$ cat config.mk
export PLATFORM = ihp-sg13g2
export DESIGN_NAME = alu_multicycle
export DESIGN_NICKNAME = d
export VERILOG_FILES = /design/src/rtl/alu_pkg.sv /design/src/rtl/alu_muldiv_iter.sv /design/src/rtl/alu_multicycle.sv
export SDC_FILE = /design/constraint.sdc
export NUM_CORES = 1
export LEC_CHECK = 0
export BUFFER_PORTS_ARGS = -buffer_cell sg13g2_buf_2
export CORE_MARGIN = 25
export CORE_UTILIZATION = 50
export CTS_CLUSTER_DIAMETER = 120
export CTS_CLUSTER_SIZE = 8
export DETAILED_ROUTE_END_ITERATION = 6
export PLACE_DENSITY = 0.68
export SETUP_SLACK_MARGIN = 0.5
export SYNTH_ARGS = -nofsm -noshare
export SYNTH_HDL_FRONTEND = slang
export SYNTH_HIERARCHICAL = 1
export SYNTH_SLANG_ARGS = --single-unit
$ cat constraint.sdc
create_clock -name clk -period 3.9 [get_ports clk]
set_input_delay 0 -clock clk [delete_from_list [all_inputs] [get_ports clk]]
set_output_delay 0 -clock clk [all_outputs]
set_load 0.05 [all_outputs]
$ cat src/rtl/alu_pkg.sv
// Shared definitions for the multicycle MIPS ALU.
//   - MIPS opcode and funct encodings recognised by the decoder
//   - alu_state_t: control FSM states (idle, multiply, divide, completion)
package alu_pkg;

    // Opcodes
    localparam logic [5:0] OP_RTYPE = 6'b000000;
    localparam logic [5:0] OP_ADDIU = 6'b001001;
    localparam logic [5:0] OP_SLTI  = 6'b001010;
    localparam logic [5:0] OP_SLTIU = 6'b001011;
    localparam logic [5:0] OP_ANDI  = 6'b001100;
    localparam logic [5:0] OP_ORI   = 6'b001101;
    localparam logic [5:0] OP_XORI  = 6'b001110;
    localparam logic [5:0] OP_LUI   = 6'b001111;
    localparam logic [5:0] OP_LW    = 6'b100011;
    localparam logic [5:0] OP_SW    = 6'b101011;

    // R-type funct codes
    localparam logic [5:0] FN_SLL   = 6'b000000;
    localparam logic [5:0] FN_SRL   = 6'b000010;
    localparam logic [5:0] FN_SRA   = 6'b000011;
    localparam logic [5:0] FN_JR    = 6'b001000;
    localparam logic [5:0] FN_MFHI  = 6'b010000;
    localparam logic [5:0] FN_MFLO  = 6'b010010;
    localparam logic [5:0] FN_MULT  = 6'b011000;
    localparam logic [5:0] FN_MULTU = 6'b011001;
    localparam logic [5:0] FN_DIV   = 6'b011010;
    localparam logic [5:0] FN_DIVU  = 6'b011011;
    localparam logic [5:0] FN_ADDU  = 6'b100001;
    localparam logic [5:0] FN_SUBU  = 6'b100011;
    localparam logic [5:0] FN_AND   = 6'b100100;
    localparam logic [5:0] FN_OR    = 6'b100101;
    localparam logic [5:0] FN_XOR   = 6'b100110;
    localparam logic [5:0] FN_NOR   = 6'b100111;
    localparam logic [5:0] FN_SLT   = 6'b101010;
    localparam logic [5:0] FN_SLTU  = 6'b101011;

    typedef enum logic [1:0] {S_IDLE, S_MUL, S_DIV, S_DONE} alu_state_t;

endpackage

$ cat src/rtl/alu_muldiv_iter.sv
// Radix-2 iterative multiplier / restoring divider working on operand magnitudes.
// A start pulse loads the operands; WIDTH steps follow, one per cycle. 'done' is high
// during the cycle in which the last step executes, so hi/lo are final the cycle after.
// Build option: ALU_DIV_EN adds the divider datapath and the is_div port.
// Ports:
//   clk, rst_n      clock, synchronous active-low reset
//   start           load operands and begin iterating
//   is_signed       treat op1/op2 as two's complement
//   is_div          (ALU_DIV_EN only) divide instead of multiply
//   op1, op2        multiplicand/multiplier or dividend/divisor
//   done            last iteration in progress
//   hi, lo          product {hi,lo}, or remainder/quotient, with sign applied
module alu_muldiv_iter #(
    parameter int WIDTH = 32
) (
    input  logic             clk,
    input  logic             rst_n,
    input  logic             start,
    input  logic             is_signed,
`ifdef ALU_DIV_EN
    input  logic             is_div,
`endif
    input  logic [WIDTH-1:0] op1,
    input  logic [WIDTH-1:0] op2,
    output logic             done,
    output logic [WIDTH-1:0] hi,
    output logic [WIDTH-1:0] lo
);

    localparam int CNT_W = $clog2(WIDTH);

    logic [CNT_W-1:0] cnt_reg;
    logic             active_reg;
    // acc: running high product half / partial remainder; q: multiplier bits / quotient
    logic [WIDTH-1:0] acc_reg, acc_next;
    logic [WIDTH-1:0] q_reg, q_next;
    logic [WIDTH-1:0] b_reg;
    logic             neg_lo_reg;
    logic [WIDTH:0]   mul_sum;
    logic [2*WIDTH-1:0] prod;
`ifdef ALU_DIV_EN
    logic             div_reg;
    logic             dz_reg;
    logic             neg_hi_reg;
    logic [WIDTH-1:0] dividend_reg;
    logic [WIDTH:0]   div_shift;
    logic             div_ge;
`endif

    function automatic logic [WIDTH-1:0] mag(input logic [WIDTH-1:0] v, input logic sgn);
        return (sgn && v[WIDTH-1]) ? (-v) : v;
    endfunction

    // One iteration step
    always_comb begin
        mul_sum  = {1'b0, acc_reg} + (q_reg[0] ? {1'b0, b_reg} : '0);
        acc_next = mul_sum[WIDTH:1];
        q_next   = {mul_sum[0], q_reg[WIDTH-1:1]};
`ifdef ALU_DIV_EN
        div_shift = {acc_reg, q_reg[WIDTH-1]};
        div_ge    = (div_shift >= {1'b0, b_reg});
        if (div_reg) begin
            // The true difference is below the divisor, so a WIDTH-bit subtract is exact
            acc_next = div_ge ? (div_shift[WIDTH-1:0] - b_reg) : div_shift[WIDTH-1:0];
            q_next   = {q_reg[WIDTH-2:0], div_ge};
        end
`endif
    end

    always_ff @(posedge clk) begin
        if (!rst_n) begin
            cnt_reg      <= '0;
            active_reg   <= 1'b0;
            acc_reg      <= '0;
            q_reg        <= '0;
            b_reg        <= '0;
            neg_lo_reg   <= 1'b0;
`ifdef ALU_DIV_EN
            div_reg      <= 1'b0;
            dz_reg       <= 1'b0;
            neg_hi_reg   <= 1'b0;
            dividend_reg <= '0;
`endif
        end else if (start) begin
            cnt_reg      <= CNT_W'(WIDTH-1);
            active_reg   <= 1'b1;
            acc_reg      <= '0;
            q_reg        <= mag(op1, is_signed);
            b_reg        <= mag(op2, is_signed);
            // Product / quotient is negative when operand signs differ
            neg_lo_reg   <= is_signed && (op1[WIDTH-1] ^ op2[WIDTH-1]);
`ifdef ALU_DIV_EN
            div_reg      <= is_div;
            dz_reg       <= (op2 == '0);
            neg_hi_reg   <= is_signed && op1[WIDTH-1];
            dividend_reg <= op1;
`endif
        end else if (active_reg) begin
            acc_reg <= acc_next;
            q_reg   <= q_next;
            if (cnt_reg == '0) begin
                active_reg <= 1'b0;
            end else begin
                cnt_reg <= cnt_reg - CNT_W'(1);
            end
        end
    end

    assign done = active_reg && (cnt_reg == '0);

    always_comb begin
        prod = {acc_reg, q_reg};
        if (neg_lo_reg) begin
            prod = -prod;
        end
        hi = prod[2*WIDTH-1:WIDTH];
        lo = prod[WIDTH-1:0];
`ifdef ALU_DIV_EN
        if (div_reg) begin
            if (dz_reg) begin
                // Divide by zero reports raw dividend and an all-ones quotient
                hi = dividend_reg;
                lo = '1;
            end else begin
                hi = neg_hi_reg ? (-acc_reg) : acc_reg;
                lo = neg_lo_reg ? (-q_reg) : q_reg;
            end
        end
`endif
    end

endmodule

$ cat src/rtl/alu_multicycle.sv
// Registered MIPS execute-stage ALU with iterative MULT/MULTU/DIV/DIVU and HI/LO.
// Single-cycle ops return one cycle after accept; mul/div return WIDTH+1 cycles
// after accept, with in_ready low from accept through the completion cycle.
// Build option: ALU_DIV_EN enables DIV/DIVU; otherwise they complete as illegal.
// Ports:
//   clk, rst_n           clock, synchronous active-low reset
//   in_valid, in_ready   request handshake (in_ready = !busy)
//   opcode, func_code    MIPS opcode / funct (funct only for R-type)
//   shamt                shift amount for SLL/SRL/SRA
//   op1, op2             rs value; rt value or extended immediate
//   out_valid            one-cycle completion pulse
//   result, illegal      result value and unsupported-op flag (qualified by out_valid)
//   busy                 mul/div in progress
//   hi, lo               architectural HI/LO
module alu_multicycle #(
    parameter int WIDTH   = 32,
    parameter int SHAMT_W = 5
) (
    input  logic               clk,
    input  logic               rst_n,
    input  logic               in_valid,
    output logic               in_ready,
    input  logic [5:0]         opcode,
    input  logic [5:0]         func_code,
    input  logic [SHAMT_W-1:0] shamt,
    input  logic [WIDTH-1:0]   op1,
    input  logic [WIDTH-1:0]   op2,
    output logic               out_valid,
    output logic [WIDTH-1:0]   result,
    output logic               illegal,
    output logic               busy,
    output logic [WIDTH-1:0]   hi,
    output logic [WIDTH-1:0]   lo
);
    import alu_pkg::*;

    alu_state_t       state_reg, state_next;
    logic [WIDTH-1:0] result_reg;
    logic             illegal_reg;
    logic             out_valid_reg;
    logic [WIDTH-1:0] hi_reg, lo_reg;

    logic [WIDTH-1:0] sc_result;
    logic             dec_illegal, dec_mul, dec_div, dec_signed;
    logic             accept;
    logic             iter_done;
    logic [WIDTH-1:0] iter_hi, iter_lo;

    assign busy     = (state_reg != S_IDLE);
    assign in_ready = !busy;
    assign accept   = in_valid && in_ready;

    // Decode and single-cycle datapath
    always_comb begin
        sc_result   = '0;
        dec_illegal = 1'b0;
        dec_mul     = 1'b0;
        dec_div     = 1'b0;
        dec_signed  = 1'b0;
        case (opcode)
            OP_RTYPE: begin
                case (func_code)
                    FN_SLL:         sc_result = op2 << shamt;
                    FN_SRL:         sc_result = op2 >> shamt;
                    FN_SRA:         sc_result = $signed(op2) >>> shamt;
                    FN_JR, FN_ADDU: sc_result = op1 + op2;
                    FN_SUBU:        sc_result = op1 - op2;
                    FN_AND:         sc_result = op1 & op2;
                    FN_OR:          sc_result = op1 | op2;
                    FN_XOR:         sc_result = op1 ^ op2;
                    FN_NOR:         sc_result = ~(op1 | op2);
                    FN_SLT:         sc_result = {{(WIDTH-1){1'b0}}, $signed(op1) < $signed(op2)};
                    FN_SLTU:        sc_result = {{(WIDTH-1){1'b0}}, op1 < op2};
                    FN_MFHI:        sc_result = hi_reg;
                    FN_MFLO:        sc_result = lo_reg;
                    FN_MULT: begin
                        dec_mul    = 1'b1;
                        dec_signed = 1'b1;
                    end
                    FN_MULTU:       dec_mul = 1'b1;
`ifdef ALU_DIV_EN
                    FN_DIV: begin
                        dec_div    = 1'b1;
                        dec_signed = 1'b1;
                    end
                    FN_DIVU:        dec_div = 1'b1;
`else
                    FN_DIV, FN_DIVU: dec_illegal = 1'b1;
`endif
                    default:        dec_illegal = 1'b1;
                endcase
            end
            OP_ADDIU, OP_LW, OP_SW: sc_result = op1 + op2;
            OP_SLTI:  sc_result = {{(WIDTH-1){1'b0}}, $signed(op1) < $signed(op2)};
            OP_SLTIU: sc_result = {{(WIDTH-1){1'b0}}, op1 < op2};
            OP_ANDI:  sc_result = op1 & op2;
            OP_ORI:   sc_result = op1 | op2;
            OP_XORI:  sc_result = op1 ^ op2;
            OP_LUI:   sc_result = op2 << (WIDTH/2);
            default:  dec_illegal = 1'b1;
        endcase
    end

    alu_muldiv_iter #(
        .WIDTH(WIDTH)
    ) u_iter (
        .clk       (clk),
        .rst_n     (rst_n),
        .start     (accept && (dec_mul || dec_div)),
        .is_signed (dec_signed),
`ifdef ALU_DIV_EN
        .is_div    (dec_div),
`endif
        .op1       (op1),
        .op2       (op2),
        .done      (iter_done),
        .hi        (iter_hi),
        .lo        (iter_lo)
    );

    // Control FSM
    always_comb begin
        state_next = state_reg;
        case (state_reg)
            S_IDLE: begin
                if (accept && dec_mul) begin
                    state_next = S_MUL;
                end else if (accept && dec_div) begin
                    state_next = S_DIV;
                end
            end
            S_MUL, S_DIV: begin
                if (iter_done) begin
                    state_next = S_DONE;
                end
            end
            S_DONE:  state_next = S_IDLE;
            default: state_next = S_IDLE;
        endcase
    end

    always_ff @(posedge clk) begin
        if (!rst_n) begin
            state_reg <= S_IDLE;
        end else begin
            state_reg <= state_next;
        end
    end

    always_ff @(posedge clk) begin
        if (!rst_n) begin
            result_reg    <= '0;
            illegal_reg   <= 1'b0;
            out_valid_reg <= 1'b0;
            hi_reg        <= '0;
            lo_reg        <= '0;
        end else begin
            out_valid_reg <= 1'b0;
            if (accept) begin
                if (dec_mul || dec_div) begin
                    // mul/div completions report result 0
                    result_reg  <= '0;
                    illegal_reg <= 1'b0;
                end else begin
                    result_reg    <= sc_result;
                    illegal_reg   <= dec_illegal;
                    out_valid_reg <= 1'b1;
                end
            end
            if (state_reg == S_DONE) begin
                hi_reg <= iter_hi;
                lo_reg <= iter_lo;
            end
        end
    end

    // The completion cycle of a mul/div is the DONE state itself
    assign out_valid = out_valid_reg || (state_reg == S_DONE);
    assign result    = result_reg;
    assign illegal   = illegal_reg;
    assign hi        = hi_reg;
    assign lo        = lo_reg;

endmodule

$ cat ihp-sg13g2_excerpts/config.mk
# Excerpt of ihp-sg13g2/config.mk
# A value set with ?= is a default, which the design's own settings replace.
export DONT_USE_CELLS += \
sg13g2_lgcp_1 \
sg13g2_sighold \
sg13g2_slgcp_1 \
sg13g2_dfrbp_2
export CORE_MARGIN ?= 17.5
export PLACE_DENSITY ?= 0.65
export MIN_ROUTING_LAYER    ?= Metal2
export MAX_ROUTING_LAYER    ?= Metal5
$ cat ihp-sg13g2_excerpts/tech.lef
# Excerpt of ihp-sg13g2/lef/sg13g2_tech.lef
LAYER Metal1
  TYPE ROUTING ;
  DIRECTION HORIZONTAL ;
  PITCH 0.42 ;
  WIDTH 0.16 ;
END Metal1
LAYER Metal2
  TYPE ROUTING ;
  DIRECTION VERTICAL ;
  PITCH 0.48 ;
  WIDTH 0.20 ;
END Metal2
LAYER Metal3
  TYPE ROUTING ;
  DIRECTION HORIZONTAL ;
  PITCH 0.42 ;
  WIDTH 0.20 ;
END Metal3
LAYER Metal4
  TYPE ROUTING ;
  DIRECTION VERTICAL ;
  PITCH 0.48 ;
  WIDTH 0.20 ;
END Metal4
LAYER Metal5
  TYPE ROUTING ;
  DIRECTION HORIZONTAL ;
  PITCH 0.42 ;
  WIDTH 0.20 ;
END Metal5
# Excerpt of ihp-sg13g2/lef/sg13g2_stdcell.lef
SITE CoreSite
  CLASS CORE ;
  SIZE 0.48 BY 3.78 ;
END CoreSite
$ cat ihp-sg13g2_excerpts/setRC.tcl
# Excerpt of ihp-sg13g2/setRC.tcl
# Resistance in kohm and capacitance in pF, per um of wire. Final timing uses extracted values instead.
set_layer_rc -layer Metal2 -resistance 2.53519E-03 -capacitance 1.69121E-04
set_layer_rc -layer Metal3 -resistance 1.54329E-03 -capacitance 1.82832E-04
set_layer_rc -layer Metal4 -resistance 6.31424E-04 -capacitance 1.66454E-04
set_layer_rc -layer Metal5 -resistance 6.84051E-04 -capacitance 8.57431E-05
set_wire_rc -signal -resistance 2.07259E-03 -capacitance 1.73072E-04
set_wire_rc -clock -resistance 2.48603E-03 -capacitance 1.44812E-04
$ cat ihp-sg13g2_excerpts/cells.lib
/* An excerpt, not the whole library; the values are those that the flow read. It holds, for a
   selection of cell families, the type with the most total area after synthesis. Some cells of the
   worst setup path after synthesis are included. Some of that path's arcs have their delay table,
   with only the index points near the path's slews and loads. Of an arc's conditions, only those
   that set its delay on the path are kept. Everything else is left out. */
/* ihp-sg13g2/lib/sg13g2_stdcell_typ_1p20V_25C.lib */
library (sg13g2_stdcell_typ_1p20V_25C) {
  delay_model : table_lookup;
  capacitive_load_unit (1,pf);
  leakage_power_unit : "1pW";
  time_unit : "1ns";
  voltage_unit : "1V";
  input_threshold_pct_fall : 50;
  input_threshold_pct_rise : 50;
  nom_temperature : 25;
  nom_voltage : 1.2;
  output_threshold_pct_fall : 50;
  output_threshold_pct_rise : 50;
  slew_lower_threshold_pct_fall : 20;
  slew_lower_threshold_pct_rise : 20;
  slew_upper_threshold_pct_fall : 80;
  slew_upper_threshold_pct_rise : 80;
  operating_conditions (sg13g2_stdcell_typ_1p20V_25C) {
    process : 1;
    temperature : 25;
    voltage : 1.2;
  }
  lu_table_template (TIMING_DELAY_7x7ds1) {
    variable_1 : input_net_transition;
    variable_2 : total_output_net_capacitance;
  }
  cell (sg13g2_and2_1) {
    area : 9.072;
    pin (X) {
      direction : "output";
      function : "(A*B)";
      max_capacitance : 0.3;
      timing () {
        related_pin : "B";
        timing_sense : positive_unate;
        timing_type : combinational;
        cell_rise (TIMING_DELAY_7x7ds1) {
          index_1 ("0.0186, 0.0966");
          index_2 ("0.001, 0.0234");
          values ( \
            "0.0708644, 0.139707", \
            "0.101782, 0.171414" \
          );
        }
      }
    }
    pin (A) {
      direction : "input";
      capacitance : 0.00254256;
    }
    pin (B) {
      direction : "input";
      capacitance : 0.00253612;
    }
  }
  cell (sg13g2_buf_4) {
    area : 14.5152;
    pin (X) {
      direction : "output";
      function : "A";
      max_capacitance : 1.2;
      timing () {
        related_pin : "A";
        timing_sense : positive_unate;
        timing_type : combinational;
        cell_fall (TIMING_DELAY_7x7ds1) {
          index_1 ("0.0186, 0.0966");
          index_2 ("0.001, 0.0936");
          values ( \
            "0.0624446, 0.126646", \
            "0.0998451, 0.165055" \
          );
        }
      }
    }
    pin (A) {
      direction : "input";
      capacitance : 0.00370215;
    }
  }
  cell (sg13g2_dfrbpq_1) {
    area : 48.9888;
    cell_leakage_power : 510.516;
    pin (Q) {
      direction : "output";
      function : "IQ";
      max_capacitance : 0.3;
      timing () {
        related_pin : "CLK";
        timing_sense : non_unate;
        timing_type : rising_edge;
        cell_fall (TIMING_DELAY_7x7ds1) {
          index_1 ("0.0186, 0.0966, 0.174");
          index_2 ("0.001, 0.0234");
          values ( \
            "0.154285, 0.209118", \
            "0.191894, 0.246853", \
            "0.217177, 0.272107" \
          );
        }
      }
    }
    pin (CLK) {
      direction : "input";
      capacitance : 0.00276968;
    }
    pin (D) {
      direction : "input";
      capacitance : 0.00141962;
    }
    pin (RESET_B) {
      direction : "input";
      capacitance : 0.00508666;
    }
    ff (IQ,IQN) {
      clear : "RESET_B'";
      clocked_on : "CLK";
      next_state : "D";
    }
  }
  cell (sg13g2_mux2_1) {
    area : 18.144;
    cell_leakage_power : 246.339;
    pin (X) {
      direction : "output";
      function : "(!S*A0)+(S*A1)";
      max_capacitance : 0.3;
    }
    pin (A0) {
      direction : "input";
      capacitance : 0.00278055;
    }
    pin (A1) {
      direction : "input";
      capacitance : 0.00288461;
    }
    pin (S) {
      direction : "input";
      capacitance : 0.00505031;
    }
  }
  cell (sg13g2_nand2_1) {
    area : 7.2576;
    cell_leakage_power : 81.2456;
    pin (Y) {
      direction : "output";
      function : "!(A*B)";
      max_capacitance : 0.3;
    }
    pin (A) {
      direction : "input";
      capacitance : 0.00288593;
    }
    pin (B) {
      direction : "input";
      capacitance : 0.00297812;
    }
  }
  cell (sg13g2_nand4_1) {
    area : 10.8864;
    pin (Y) {
      direction : "output";
      function : "!(A*B*C*D)";
      max_capacitance : 0.3;
      timing () {
        related_pin : "B";
        timing_sense : negative_unate;
        timing_type : combinational;
        cell_fall (TIMING_DELAY_7x7ds1) {
          index_1 ("0.0966, 0.174");
          index_2 ("0.001, 0.0234");
          values ( \
            "0.0971045, 0.281225", \
            "0.115536, 0.311595" \
          );
        }
      }
    }
    pin (A) {
      direction : "input";
      capacitance : 0.00287103;
    }
    pin (B) {
      direction : "input";
      capacitance : 0.00301034;
    }
    pin (C) {
      direction : "input";
      capacitance : 0.00302907;
    }
    pin (D) {
      direction : "input";
      capacitance : 0.00299934;
    }
  }
  cell (sg13g2_o21ai_1) {
    area : 9.072;
    cell_leakage_power : 126.64;
    pin (Y) {
      direction : "output";
      function : "!((A1+A2)*B1)";
      max_capacitance : 0.3;
    }
    pin (A1) {
      direction : "input";
      capacitance : 0.00337155;
    }
    pin (A2) {
      direction : "input";
      capacitance : 0.0033406;
    }
    pin (B1) {
      direction : "input";
      capacitance : 0.00320963;
    }
  }
  cell (sg13g2_or2_1) {
    area : 9.072;
    pin (X) {
      direction : "output";
      function : "(A+B)";
      max_capacitance : 0.3;
      timing () {
        related_pin : "B";
        timing_sense : positive_unate;
        timing_type : combinational;
        cell_fall (TIMING_DELAY_7x7ds1) {
          index_1 ("0.0186, 0.0966");
          index_2 ("0.001, 0.0234");
          values ( \
            "0.0860163, 0.150795", \
            "0.117977, 0.183621" \
          );
        }
      }
    }
    pin (A) {
      direction : "input";
      capacitance : 0.00246875;
    }
    pin (B) {
      direction : "input";
      capacitance : 0.00229712;
    }
  }
  cell (sg13g2_xnor2_1) {
    area : 14.5152;
    pin (Y) {
      direction : "output";
      function : "!(A^B)";
      max_capacitance : 0.3;
      timing () {
        related_pin : "B";
        timing_sense : positive_unate;
        timing_type : combinational;
        when : "A";
        cell_rise (TIMING_DELAY_7x7ds1) {
          index_1 ("0.0186, 0.0966");
          index_2 ("0.001, 0.0234, 0.039");
          values ( \
            "0.0680719, 0.134896, 0.177704", \
            "0.100331, 0.168662, 0.211868" \
          );
        }
      }
    }
    pin (A) {
      direction : "input";
      capacitance : 0.00562179;
    }
    pin (B) {
      direction : "input";
      capacitance : 0.00508831;
    }
  }
}
Word-level counts from Yosys, hierarchy flattened --
Cells that the tools add are included.
Word-level totals: input bits 84, output and inout port bits 100, word-level logic and storage cells 110, register bits after elaboration 203
Operators by class: $add $sub $neg 7, magnitude comparators 2, muxes and demuxes 26, bitwise gates (word level) 6, shifts and indexed selects 3, equality and inequality tests 30, reduce and logical (&&, ||, !) cells 24
Operators by type and width (count):
- one-hot mux 32 bit (13 select lines) | 1
- one-hot mux 32 bit (8 select lines) | 1
- 2-to-1 mux 32 bit | 6
- less-than comparator 32 bit | 2
- 2-to-1 mux 64 bit | 1
- negator 32 bit | 2
- negator 64 bit | 1
- == test 6 bit (second input constant) | 10
- == test 6 x 4 -> 1 bit (second input constant) | 8
- adder 32 x 33 -> 33 bit | 1
- adder 32 bit | 1
- AND 32 bit | 1
- NOT 32 bit | 1
- bitwise OR 32 bit | 1
- left shift 32 x 5 -> 32 bit | 1
- right shift 32 x 5 -> 32 bit | 1
- >>> shifter 32 x 5 -> 32 bit | 1
- subtractor 32 bit | 1
- bitwise XOR 32 bit | 1
- == test 6 x 5 -> 1 bit (second input constant) | 4
- OR reduction 16 bit | 1
- 2-to-1 mux 5 bit | 3
- == test 6 x 2 -> 1 bit (second input constant) | 2
- zero test 6 bit | 2
- 20 further kinds | 44

Logic depth before layout (Yosys ltp) --
depth after elaboration 7, mapped depth 23, depth with buffers taken out 19

Cells and area by module --
Netlist, hierarchy kept.
By module, submodules not included:
- alu_multicycle | area an instance 27075.4 um^2, cells each 2172, sequential area each 4898.9 um^2, instances 1
- alu_muldiv_iter | area an instance 17524.4 um^2, cells each 1421, sequential area each 5045.8 um^2, instances 1

Worst setup path after synthesis --
No wires, ideal clock.
path kind register to register, start register u_iter.q_reg[0], end register hi_reg[31], in the netlist hi[31], arrival time 3.231 ns, path buffers 4, stages on the path, launching flop included 24, period minus slack after synthesis 3.348 ns, required time 3.783 ns, slack 0.552 ns, setup time 0.117 ns, path through dfrbpq_1 > buf_8 > or4_1 > buf_4 > nor4_2 > nand4_1 > or4_1 > or4_1 > nand2b_2 > or4_1 > or4_1 > or2_1 > nor2b_2 > nand2b_2 > or3_1 > buf_4 > or4_1 > or3_1 > buf_2 > or3_1 > o21ai_1 > xnor2_1 > mux2_1 > and2_1
On the way: longest elaborated chain between the ends 2
RTL lines:
- from (decl) | RTL line alu_muldiv_iter.sv:36 | logic [WIDTH-1:0] q_reg, q_next;
- from (signal assigned) | RTL line alu_muldiv_iter.sv:88 | q_reg <= mag(op1, is_signed);
- from (signal assigned) | RTL line alu_muldiv_iter.sv:100 | q_reg <= q_next;
- negator 64 bit | RTL line alu_muldiv_iter.sv:114 | prod = -prod;
- 2-to-1 mux 64 bit | RTL line alu_muldiv_iter.sv:113 | if (neg_lo_reg) begin
- net iter_hi[31] | RTL line alu_multicycle.sv:47 | logic [WIDTH-1:0] iter_hi, iter_lo;
- to (signal assigned) | RTL line alu_multicycle.sv:171 | hi_reg <= iter_hi;
- to (decl) | RTL line alu_multicycle.sv:41 | logic [WIDTH-1:0] hi_reg, lo_reg;
The timed path passes the listed nets, and every way through them passes these cells. A chain may end at the register's enable or synchronous reset.

Worst setup path after layout --
start register u_iter.q_reg[2], end register hi_reg[5], in the netlist hi[5]
Same word-level chain as after synthesis.

Use of the excerpt's cells after synthesis --
Cells by type:
- dfrbpq_1 | count 203, area 9944.7 um^2
- o21ai_1 | count 403, area 3656.0 um^2
- mux2_1 | count 175, area 3175.2 um^2
- nand2_1 | count 385, area 2794.2 um^2
- xnor2_1 | count 185, area 2685.3 um^2
- and2_1 | count 134, area 1215.6 um^2
- nand4_1 | count 46, area 500.8 um^2
- or2_1 | count 47, area 426.4 um^2
- buf_4 | count 12, area 174.2 um^2
- types not in the excerpt (33) | count 2003, area 20027.3 um^2
- total | count 3593, area 44599.8 um^2

Cell delays on the worst setup path before layout --
No wires, ideal clock.
Launch: path kind register to register, launch clock arrival 0.0000 ns
Arc by arc:
- dfrbpq_1 | pins CLK->Q, edge in and out rise->fall, slew at the input 0.0000 ns, load 0.0107 pF, cell delay 0.1689 ns, arrival at the output 0.1689 ns
- buf_8 | pins A->X, edge in and out fall->fall, slew at the input 0.0422 ns, load 0.0279 pF, cell delay 0.0838 ns, arrival at the output 0.2528 ns
- or4_1 | pins A->X, edge in and out fall->fall, slew at the input 0.0268 ns, load 0.0036 pF, cell delay 0.1990 ns, arrival at the output 0.4517 ns
- buf_4 | pins A->X, edge in and out fall->fall, slew at the input 0.0439 ns, load 0.0140 pF, cell delay 0.0836 ns, arrival at the output 0.5353 ns
- nor4_2 | pins C->Y, edge in and out fall->rise, slew at the input 0.0267 ns, load 0.0116 pF, cell delay 0.1576 ns, arrival at the output 0.6929 ns
- nand4_1 | pins B->Y, edge in and out rise->fall, slew at the input 0.1594 ns, load 0.0107 pF, cell delay 0.1963 ns, arrival at the output 0.8892 ns
- or4_1 | pins C->X, edge in and out fall->fall, slew at the input 0.1640 ns, load 0.0074 pF, cell delay 0.2356 ns, arrival at the output 1.1247 ns
- or4_1 | pins D->X, edge in and out fall->fall, slew at the input 0.0573 ns, load 0.0050 pF, cell delay 0.1692 ns, arrival at the output 1.2939 ns
- nand2b_2 | pins A_N->Y, edge in and out fall->fall, slew at the input 0.0486 ns, load 0.0074 pF, cell delay 0.1134 ns, arrival at the output 1.4073 ns
- or4_1 | pins D->X, edge in and out fall->fall, slew at the input 0.0403 ns, load 0.0107 pF, cell delay 0.1856 ns, arrival at the output 1.5929 ns
- or4_1 | pins C->X, edge in and out fall->fall, slew at the input 0.0668 ns, load 0.0051 pF, cell delay 0.1980 ns, arrival at the output 1.7909 ns
- or2_1 | pins B->X, edge in and out fall->fall, slew at the input 0.0488 ns, load 0.0106 pF, cell delay 0.1264 ns, arrival at the output 1.9173 ns
- nor2b_2 | pins A->Y, edge in and out fall->rise, slew at the input 0.0503 ns, load 0.0080 pF, cell delay 0.0608 ns, arrival at the output 1.9781 ns
- nand2b_2 | pins B->Y, edge in and out rise->fall, slew at the input 0.0562 ns, load 0.0083 pF, cell delay 0.0554 ns, arrival at the output 2.0335 ns
- or3_1 | pins C->X, edge in and out fall->fall, slew at the input 0.0441 ns, load 0.0036 pF, cell delay 0.1305 ns, arrival at the output 2.1640 ns
- buf_4 | pins A->X, edge in and out fall->fall, slew at the input 0.0361 ns, load 0.0173 pF, cell delay 0.0822 ns, arrival at the output 2.2462 ns
- or4_1 | pins B->X, edge in and out fall->fall, slew at the input 0.0288 ns, load 0.0083 pF, cell delay 0.2132 ns, arrival at the output 2.4594 ns
- or3_1 | pins C->X, edge in and out fall->fall, slew at the input 0.0592 ns, load 0.0026 pF, cell delay 0.1328 ns, arrival at the output 2.5922 ns
- buf_2 | pins A->X, edge in and out fall->fall, slew at the input 0.0333 ns, load 0.0118 pF, cell delay 0.0824 ns, arrival at the output 2.6747 ns
- or3_1 | pins B->X, edge in and out fall->fall, slew at the input 0.0318 ns, load 0.0093 pF, cell delay 0.1606 ns, arrival at the output 2.8353 ns
- o21ai_1 | pins A1->Y, edge in and out fall->rise, slew at the input 0.0531 ns, load 0.0051 pF, cell delay 0.1086 ns, arrival at the output 2.9439 ns
- xnor2_1 | pins B->Y, edge in and out rise->rise, slew at the input 0.0891 ns, load 0.0028 pF, cell delay 0.1028 ns, arrival at the output 3.0466 ns
- mux2_1 | pins A0->X, edge in and out rise->rise, slew at the input 0.0651 ns, load 0.0026 pF, cell delay 0.1036 ns, arrival at the output 3.1502 ns
- and2_1 | pins B->X, edge in and out rise->rise, slew at the input 0.0404 ns, load 0.0014 pF, cell delay 0.0808 ns, arrival at the output 3.2310 ns
At the end point: arrival time 3.2310 ns, required time 3.7832 ns, slack 0.5522 ns

==> flow_summary.toml <==
[clock_tree]
clock_sinks = 203
h-tree-depth = 2
cts_made_buffers = 33
clkSlewWorstSetupHoldPaths_ns = 0.03
tritoncts = "built"
clk_latency_ns = 0.27
cts_buffer_depth = 3
clock-root-buffer = "buf_16"

[yosys]
synth.distinct_cells = 42
avgSynthCellArea_um2 = 12.4
synth_compound_area_share_pct = 21.0
syn_inst = 3593
synth_top_area_share_pct = 22.3
synth.area.top_cells = "dfrbpq_1, o21ai_1, mux2_1, nand2_1, xnor2_1"
yosys.area_share.simple_pct = 27.3
synth-xor-area-share_pct = 8.62
ys.flop_type = "dfrbpq_1"
ys_seq_elements = 203
ys_warn_count = 4
yosys-top-cells-count = "o21ai_1, nand2_1, nor2_1"
synth_top_area_cell = "dfrbpq_1"
ys_seq_area_share_pct = 22.3
synth_mux_area_share_pct = 10.5
synth_comb_area_leader = "simple AND/OR/NAND/NOR gates"
synth.most_common_cell = "o21ai_1"
syn_area_um2 = 44600

[sta]
rsz0062_at_grt = "yes"
setup_tns_ns = 0
worst_pin_slew_ns = 1.06
fmax_mhz = 284
period_share_pct = 90.1
finClkSkew_ns = 0.00974
relSlewSlack_pct = 57.8
fanout_violations = 0
setup_viol = 0
min_period_ns = 3.52
report.final.slew_viol_count = 0
timing.hold.ws_ns = 0.0562
hold_violations = 0

[grt]
grt_pass1_wl_um = 202000
grt_pass1_vias = 26300
antenna_found_initial = 0
grt_overflow = 0
grt_max_degree = 9
gr-usage-all-layers_pct = 14.7

[detailed_routing]
wl_um = 142000
drcViolationCount = 0
num_vias = 28000
wl_per_cell_um = 35.2
vias_per_cell = 6.94
dr.first_iter.drc_count = 2573
firstDrtPassIters = 5
ant_nets = 0

[power]
vdd_drop_max_uv = 4360
leakagePower_nw = 2620
total_power_mw = 5.99
powerDensity_nw_per_um2 = 122

[critical_path]
reg2regPathDepth = 29
max_stage_delay_ns = 0.23
timing.rr.start = "u_iter/q_reg[2]$_SDFFE_PN0P_"
r2r_end = "hi[5]$_SDFFE_PN0P_"
critPathLaunchType = "flip-flop"
cpMaxStageDelayCell = "or4_1"
crit_path_frequent_cell = "buf_1"
crit_fanout = 5
critPathArrivalTime_ns = 3.67
end_kind = "flip-flop"
critPathLaunch = "u_iter/q_reg[2]$_SDFFE_PN0P_"
criticalPathCategory = "flip-flop to flip-flop"
required_ns = 4.05
r2r_slack_ns = 0.38

[floorplan]
fp.dieH_um = 349
fp.coreArea_um2 = 87900
tap_cells = 0
io_pins = 184
start_util_pct = 50.8
rows = 78
die_w_um = 349
dieArea_um2 = 122000

[run]
max_cap_viol_count = 0

[final_layout]
area_growth_pct = 9.61
fillCellCount = 5272
fin_nets = 4107
n_antenna_cell = 0
drive_above_1_share_pct = 6.58

[place]
portBuffers = 183
place_congestion = 0.736
dp_hpwl_um = 117000

[worst_hold_path]
min-delay-start = "op2[31]"
hold_depth = 3
hold_path_class = "primary input to flip-flop"
holdPathEnd = "u_iter/b_reg[31]$_SDFFE_PN0P_"

[status]
run_status = "completed"
[how the worst max path moves through the flow]
stage	cells after the start	endpoint	slack, ns
final	29	hi[5]$_SDFFE_PN0P_	0.38
after global routing	29	hi[5]$_SDFFE_PN0P_	0.23
after CTS	20	hi[30]$_SDFFE_PN0P_	0.49
after detailed placement	19	hi[31]$_SDFFE_PN0P_	0.09
after global placement	19	hi[30]$_SDFFE_PN0P_	0.16
after floorplan	23	hi[31]$_SDFFE_PN0P_	0.55
[layer usage]
layer	track usage, %	part of all wire (%)	up-vias	wire, um
Metal5	0.734	2.1	-	2970
Metal4	1.40	10	148	14200
Metal3	25.3	47	1606	66600
Metal2	31.9	41	13000	58000
Metal1	-	-	13200	-
[cells by family after synthesis]
group,Yosys count
xor+xnor,265
simple gates,1435
buf+inv,546
flops,203
other cells,2
compound gates,927
mux,215
[metrics by stage]
stage	std cells	util, %	instance area [um^2]	setup slack [ns]
final	4027	55.6	48900	0.384
after global placement	3932	53.1	46600	0.158
after CTS	4009	55.4	48700	0.493
after global routing	4027	55.6	48900	0.229
after detailed placement	3932	53.1	46600	0.0929
after floorplan	3794	-	46100	0.552
[where the power goes]
group,internal (mW),switching (mW),total (mW)
logic,0.386,0.706,1.09
registers,2.84,0.00617,2.85
clock network,1.34,0.701,2.05
total,4.57,1.41,5.99
[critical path, delay by kind of cell, from the launching register on]
| kind | cells | cell delay, ns |
|---|---|---|
| compound gates | 1 | 0.12 |
| flops | 1 | 0.21 |
| simple gates | 12 | 1.84 |
| mux | 1 | 0.13 |
| xor+xnor | 1 | 0.13 |
| buf+inv | 14 | 0.95 |
[final cells by class]
class                      count  area, um^2  area share [%]
multi-input combinational   2842       30200            61.7
clock buffer                  37        1630            3.34
clock inverter                 2        12.7          0.0260
sequential                   203        9950            20.3
inverter                     116         635            1.30
timing repair buffer         624        5030            10.3
tie                          203        1470            3.01
[timing repair]
| action | CTS | global route |
|---|---|---|
| setup endpoints to repair | 22 | 29 |
| endpoints found under the hold margin | 14 | 0 |
| hold buffers | 14 | 0 |
| pin swaps | 13 | 19 |
| gates resized for setup | 3 | 15 |
| setup buffers | 24 | 18 |
[cells in the final DEF (no fill, tap or decap), drive strengths merged]
cell	instances
or2	50
nand2b	97
mux2	175
and2	134
or3	18
a221oi	113
nor3	97
mux4	40
nand3b	15
xnor2	185
tiehi	203
nor2b	48
a22oi	96
nor2	368
a21o	47
nand3	94
inv	118
or4	24
a21oi	268
o21ai	403
dfrbpq	203
nand2	386
nor4	37
dlygate4sd3	14
and4	5
nand4	46
and3	16
buf	647
xor2	80
(Power assumes the default switching activity.)
